==> config.mk <==
export PLATFORM = asap7
export DESIGN_NAME = fetch_queue
export DESIGN_NICKNAME = d
export VERILOG_FILES = /design/src/rtl/fetch_queue.sv
export SDC_FILE = /design/constraint.sdc
export NUM_CORES = 1
export LEC_CHECK = 0
export BUFFER_PORTS_ARGS = -buffer_cell BUFx2_ASAP7_75t_R
export CAP_MARGIN = 40
export CORE_MARGIN = 1
export CORE_UTILIZATION = 55
export CORNER = BC
export DETAILED_ROUTE_END_ITERATION = 12
export MAX_ROUTING_LAYER = M5
export PLACE_DENSITY = 0.85
export SLEW_MARGIN = 20
export SYNTH_ARGS = -nofsm -noshare
export SYNTH_HDL_FRONTEND = slang
export SYNTH_SLANG_ARGS = --single-unit
==> constraint.sdc <==
# times in ps, capacitances in fF
create_clock -name CLK -period 380 [get_ports CLK]
set_clock_uncertainty 10 [all_clocks]
set_input_delay 38 -clock CLK [delete_from_list [all_inputs] [get_ports CLK]]
set_output_delay 38 -clock CLK [all_outputs]
set_load 2 [all_outputs]
==> src/rtl/fetch_queue.sv <==
// fetch_queue: instruction prefetch FIFO between the fetch and decode stages.
// Holds up to DEPTH {PC, instruction} pairs in a circular buffer and presents
// the oldest pair to decode with zero read latency. Raises Stall_F when full.
// Optional build macro DELAY_SLOT_EN: when defined, a Flush keeps the branch
// delay slot (the head entry, or the incoming pair when the queue is empty)
// instead of discarding every entry.
module fetch_queue #(
    parameter int DEPTH = 4,
    parameter int AW    = 2
) (
    input  logic          CLK,
    input  logic          RESET,
    input  logic [31:0]   PC_F,
    input  logic [31:0]   Instr_F,
    input  logic          Fetch_Valid,
    output logic          Stall_F,
    input  logic          Flush,
    input  logic          Stall_D,
    output logic [31:0]   PC_D,
    output logic [31:0]   Instr_D,
    output logic          Valid_D,
    output logic [AW:0]   Count
);

    localparam logic [AW:0] FULL_COUNT = (AW+1)'(DEPTH);

    logic [63:0]   mem_q [DEPTH];
    logic [AW-1:0] rd_ptr_q, rd_ptr_d;
    logic [AW-1:0] wr_ptr_q, wr_ptr_d;
    logic [AW:0]   count_q, count_d;
    logic          wr_en;
    logic [AW-1:0] wr_addr;
    logic          push;
    logic          pop;
    logic [63:0]   head;

    // Show-ahead outputs: head entry is visible whenever the queue is non-empty.
    always_comb begin
        head    = mem_q[rd_ptr_q];
        Valid_D = (count_q != '0);
        Stall_F = (count_q == FULL_COUNT);
        Count   = count_q;
        PC_D    = Valid_D ? head[63:32] : 32'h0;
        Instr_D = Valid_D ? head[31:0]  : 32'h0;
    end

    // Next-state for pointers, occupancy and the storage write port.
    always_comb begin
        rd_ptr_d = rd_ptr_q;
        wr_ptr_d = wr_ptr_q;
        count_d  = count_q;
        wr_en    = 1'b0;
        wr_addr  = wr_ptr_q;
        push     = Fetch_Valid & ~Stall_F & ~Flush;
        pop      = Valid_D & ~Stall_D & ~Flush;

        if (Flush) begin
`ifdef DELAY_SLOT_EN
            // Keep the delay slot: the head if present, else the incoming pair.
            if (count_q != '0) begin
                wr_ptr_d = rd_ptr_q + AW'(1);
                count_d  = (AW+1)'(1);
            end else if (Fetch_Valid) begin
                wr_en    = 1'b1;
                wr_ptr_d = wr_ptr_q + AW'(1);
                count_d  = (AW+1)'(1);
            end
`else
            // Discard everything, including any pair arriving this cycle.
            rd_ptr_d = wr_ptr_q;
            count_d  = '0;
`endif
        end else begin
            if (push) begin
                wr_en    = 1'b1;
                wr_ptr_d = wr_ptr_q + AW'(1);
            end
            if (pop) begin
                rd_ptr_d = rd_ptr_q + AW'(1);
            end
            if (push && !pop) begin
                count_d = count_q + (AW+1)'(1);
            end else if (pop && !push) begin
                count_d = count_q - (AW+1)'(1);
            end
        end
    end

    // Control state register with synchronous active-low reset.
    always_ff @(posedge CLK) begin
        if (!RESET) begin
            rd_ptr_q <= '0;
            wr_ptr_q <= '0;
            count_q  <= '0;
        end else begin
            rd_ptr_q <= rd_ptr_d;
            wr_ptr_q <= wr_ptr_d;
            count_q  <= count_d;
        end
    end

    // Storage write; contents are never reset, writes are blocked during reset.
    always_ff @(posedge CLK) begin
        if (RESET && wr_en) begin
            mem_q[wr_addr] <= {PC_F, Instr_F};
        end
    end

endmodule

==> reports/metrics.cfg, run 1 <==
[cts]
htree_levels=1
cts_buffers=30
cts_tree=built
cts_buffer_depth=3
clk_pin_slew_worst_paths_ps=13
cts_root_buffer=BUFx4
cts_setup_buffers=0
insertion_delay_ps=76
clkSinkCount=265

[synth]
syn_area_um2=191.0
ys_ff_latch=265
avgSynthCellArea_um2=0.1232
syn-num-nets=1619
synth_seq_area_share=0.4045
netlist_instances=1550
synth_warnings=1
synth_cell_types=30

[placement]
gp_congestion=0.5801
place_area_um2=196.3
dp_hpwl_um=2374
portBuffers=137

[layout]
final_cell_area_um2=222.8
fin_nets=1929
antenna_cells=0
drive_gt1_frac=0.4271
areaGrowthSynthToFinish_pct=16.65
final_common_cell=BUFx2
most-common-layout-cells=413 x BUFx2, 263 x DFFHQNx1, 262 x INVx1
fillers=1624

[route]
ant_nets=0
wl_per_cell_um=2.130
wl_um=4290
via_per_inst=7.421
dr.first_iter.drc_count=411
dr_wl_m3_um=2146
drc=0
firstDrtPassIters=6
route.vias.total=14950
m2_length_um=1497
m4_wirelength_um=528

[hold_path]
worstHoldPathCells=5
hold_class=primary input to flip-flop
hold_start=PC_F[9]
min_to=mem_q[3][41]$_DFFE_PP_

[sta]
period_share=1.000
tightest_slew_ps=222.9
finalHoldViolations=0
max_freq_mhz=2631
fin_crit_ps=380.0
fin_ws_ps=-0.02412
slew_headroom=0.3036
drv_slew=0
rsz0062_at_grt=false
setup_viol=1
whs_ps=4.805

[global_routing]
grt_pass1_wl_um=6815
first_global_vias=14040
overflow=0
grt_max_degree=130
globalRouteTotalUtil=0.1549

[run_status]
outcome=finished, violations left
violations=negative setup slack

[setup_path]
ff2ff_path_depth=4
cp-end-kind=output pin
path_class=flip-flop to output pin
arrival_ps=332
required_ps=332
worst-path-max-fanout=88
reg2reg_from=wr_addr[1]$_SDFFE_PN0P_
r2r_end=mem_q[0][63]$_DFFE_PP_
startpoint_type=flip-flop
r2r_setup_slack_ps=99

[floorplanning]
io_pins=138
core_area_um2=341.1
die_h_um=20.64
core.rowCount=68
dieArea_um2=425.8
die_w_um=20.64
initial_utilization=0.5601

[pwr]
power.total_uw=3352
powerDensity_nw_per_um2=15040
power_leakage_uw=0.1392
peakVddDrop_mv=5.123

[flow_run]
drv_cap=0

-- synthesized netlist by cell type (all sizes together) --
cell type / instances / area (um2)
OR2: 2 / 0.1750
XNOR2: 4 / 0.6415
AND4: 128 / 13.06
AND2: 9 / 0.9040
OAI21: 1 / 0.1166
NAND2: 131 / 11.52
AND3: 3 / 0.3791
XOR2: 2 / 0.3208
OA21: 68 / 6.940
AOI21: 128 / 14.93
AO32: 1 / 0.1166
OR3: 2 / 0.1750
NAND3: 2 / 0.4520
INV: 264 / 11.55
BUF: 148 / 12.76
DFFHQN: 265 / 77.27
OA211: 131 / 15.28
OA22: 1 / 0.1458
NOR2: 2 / 0.1750
AO21: 257 / 23.94
AOI211: 1 / 0.1750
-- routing by layer --
metal	global-route usage	up-vias	share of wire
M7	-	-	0
M6	-	0	0
M5	0.02393	0	0.028
M4	0.02051	130	0.12
M3	0.2512	1082	0.50
M2	0.2802	7876	0.35
M1	-	5858	-
-- where the power goes --
| group | switching [uW] | internal, uW | total [uW] |
|---|---|---|---|
| Combinational | 364 | 519 | 883 |
| Sequential | 178 | 1460 | 1640 |
| Clock | 372 | 460 | 832 |
| Total | 915 | 2440 | 3350 |
-- cell families (layout without fill, tap and decap cells) --
| logic type | after synthesis | in the layout | share of synthesized area |
|---|---|---|---|
| AND/OR/NAND/NOR | 279 | 279 | 0.1405 |
| flip-flops | 265 | 265 | 0.4045 |
| buffers and inverters | 412 | 740 | 0.1272 |
| AO/OA/AOI/OAI | 588 | 588 | 0.3227 |
| XOR/XNOR | 6 | 6 | 0.005037 |
-- layout make-up --
type	count	area [um2]	share of cell area
Multi-Input combinational cell	873	89.59	0.4021
Sequential cell	265	77.32	0.3470
Timing Repair Buffer	426	33.20	0.1490
Inverter	264	11.58	0.05195
Clock buffer	49	7.100	0.03187
Tap cell	136	3.966	0.01780
Clock inverter	1	0.07290	0.0003272
-- critical path, cell delays in order (launching register included) --
cell,delay (ps)
DFFHQNx3,63
BUFx24,30
OA211x2,59
OA21x2,19
BUFx2,16
-- worst max-delay path by stage --
stage | slack (ps) | start | endpoint | depth (start not counted)
2_1_floorplan | 178 | Count[0]$_SDFFE_PP0P_ | Instr_D[22] | 6
3_3_place_gp | 104 | Flush | mem_q[1][38]$_DFFE_PP_ | 6
3_5_place_dp | 103 | Flush | mem_q[0][63]$_DFFE_PP_ | 6
4_1_cts | 33 | Count[0]$_SDFFE_PP0P_ | PC_D[8] | 6
5_1_grt | 19 | flip-flop | Instr_D[22] | 4
6_report | -0.02 | flip-flop | Instr_D[22] | 4
-- metrics by stage --
stage	util	instances	worst slack [ps]	TNS, ps
6_report	0.6533	2014	-0.02412	-0.02412
3_5_place_dp	0.5755	1698	103.4	0
5_1_grt	0.6533	2014	18.60	0
2_1_floorplan	-	1550	177.6	0
4_1_cts	0.6529	2012	32.81	0
3_3_place_gp	0.5726	1695	103.6	0
-- flip-flops by register name, summed over array words and instances, names as in the netlist, named ones only --
signal and count:
Count 3, rd_ptr_q 2, mem_q 256, wr_addr 2
-- repair_timing --
action	CTS	global route
endpoints found under the hold margin	265	1
hold buffers	264	2
gates resized for setup	0	0
(Power assumes the default switching activity.)
==> run 2: changes to the inputs <==
CTS_CLUSTER_DIAMETER = 20   (was default)
MAX_ROUTING_LAYER = default   (was M5)
SETUP_SLACK_MARGIN = 20.0   (was default)
==> run 2 against run 1 <==
Net effect:
- the flow now finishes without violations
- design area decreased by 0.20%
- sequential power is essentially flat
- sequential cell count is the same
- critical path depth unchanged
- critical path type unchanged
- critical endpoint is now Instr_D[29]
==> reports/metrics.cfg, run 2 (synthesis gave the netlist of run 1 again) <==
[floorplanning]
die_w_um=20.64
core_area_um2=341.1
initial_utilization=0.5601
core.rowCount=68
die_h_um=20.64
dieArea_um2=425.8
io_pins=138

[layout]
fillers=1641
drive_gt1_frac=0.4271
largest_register=mem_q
antenna_cells=0
final_cells=2014
final_common_cell=BUFx2
most-common-layout-cells=411 x BUFx2, 263 x DFFHQNx1, 262 x INVx1
areaGrowthSynthToFinish_pct=16.42
largest_register_ffs=256
fin_nets=1926

[route]
ant_nets=0
via_per_inst=7.496
drc=0
route.vias.total=15100
m2_length_um=1429
m4_wirelength_um=579
wl_um=4376
wl_per_cell_um=2.173
firstDrtPassIters=4
dr_wl_m3_um=2238
dr.first_iter.drc_count=390

[sta]
fin_setup_tns_ps=0
rsz0062_at_grt=false
finalHoldViolations=0
whs_ps=4.071
tightest_slew_ps=229.3
slew_headroom=0.2835
max_freq_mhz=2635
fin_crit_ps=379.6
setup_viol=0
drv_slew=0
fin_ws_ps=0.4309
period_share=0.9989

[pwr]
peakVddDrop_mv=4.172
power.total_uw=3362
power_leakage_uw=0.1387
powerDensity_nw_per_um2=15120

[setup_path]
crit_family=compound AO/OA/AOI/OAI gates
cp.depth=4
cpPeakStageDelay_ps=62
startpoint_type=flip-flop
path_cells=BUFx24 -> OA211x2 -> OA21x2 -> BUFx2
r2r_setup_slack_ps=85
cp_num_buf_inv=2
path_class=flip-flop to output pin
cp-end-kind=output pin
ff2ff_path_depth=5
required_ps=332
crit_path_top_delay_cell=DFFHQNx3
worst-path-max-fanout=96
r2r_end=mem_q[1][38]$_DFFE_PP_
arrival_ps=332
reg2reg_from=Count[0]$_SDFFE_PP0P_

[cts]
clk_pin_slew_worst_paths_ps=12
clkSinkCount=265
cts_setup_buffers=0
cts_buffer_depth=3
cts_buffers=30
cts_root_buffer=BUFx4
htree_levels=1
insertion_delay_ps=75
cts_tree=built

[global_routing]
grt_max_degree=101
globalRouteTotalUtil=0.1216
first_global_vias=14000
grt_pass1_wl_um=6921
overflow=0

[run_status]
outcome=finished, final reports clean

[hold_path]
hold_class=primary input to flip-flop
worstHoldPathCells=5
hold_start=Flush
min_to=Count[1]$_SDFFE_PP0P_

[flow_run]
drv_cap=0

[placement]
dp_hpwl_um=2351
dp.cells=1695
dp_worst_setup_slack_ps=108.6
gp_congestion=0.5416
portBuffers=137

## run 2: per-stage QoR
stage / area (um2) / util
finish: 222.4 / 0.6521
global route: 222.4 / 0.6521
CTS: 222.3 / 0.6518
detailed placement: 195.5 / 0.5733
global placement: 195.5 / 0.5733
floorplan: 191.0 / -
## run 2: routing by layer
layer  GRT usage  vias up  share of wire
M1             -     5855              -
M2        0.2767     7907           0.33
M3        0.2642     1188           0.51
M4       0.02079      147           0.13
M5       0.02487        0          0.029
M6             0        0              0
M7             0        -              0
## run 2: worst max path at each step
stage / start / endpoint / slack [ps]
after floorplan: Count[0]$_SDFFE_PP0P_ / Instr_D[22] / 178
after global placement: Count[0]$_SDFFE_PP0P_ / mem_q[0][25]$_DFFE_PP_ / 113
after detailed placement: Count[0]$_SDFFE_PP0P_ / mem_q[1][29]$_DFFE_PP_ / 109
after CTS: Count[0]$_SDFFE_PP0P_ / Instr_D[29] / 36
after global routing: flip-flop / Instr_D[28] / 26
final: flip-flop / Instr_D[29] / 0.4
## run 2: what timing repair did
action / in CTS / in global routing
endpoints found under the hold margin: 265 / 1
hold buffers: 265 / 1
endpoints found under the setup margin: 0 / 7
gates resized for setup: 0 / 1
## run 2: area by class of cell
| cell class | instances | area [um2] | area share |
|---|---|---|---|
| Multi-Input combinational cell | 873 | 89.59 | 0.4029 |
| Tap cell | 136 | 3.966 | 0.01783 |
| Inverter | 264 | 11.59 | 0.05212 |
| Sequential cell | 265 | 77.32 | 0.3477 |
| Timing Repair Buffer | 423 | 32.47 | 0.1460 |
| Clock buffer | 50 | 7.188 | 0.03232 |
| Clock inverter | 3 | 0.2624 | 0.001180 |
## run 2: worst register-to-register path: cells and delay by family, from the launching register on
family | cells | stage delay, ps
AND/OR/NAND/NOR | 2 | 96
flip-flops | 1 | 56
AO/OA/AOI/OAI | 2 | 69
buffers and inverters | 1 | 53
## run 2: power by group
group | internal [uW] | switching, uW
clock | 465 | 382
combinational | 513 | 367
sequential | 1460 | 177
total | 2440 | 926
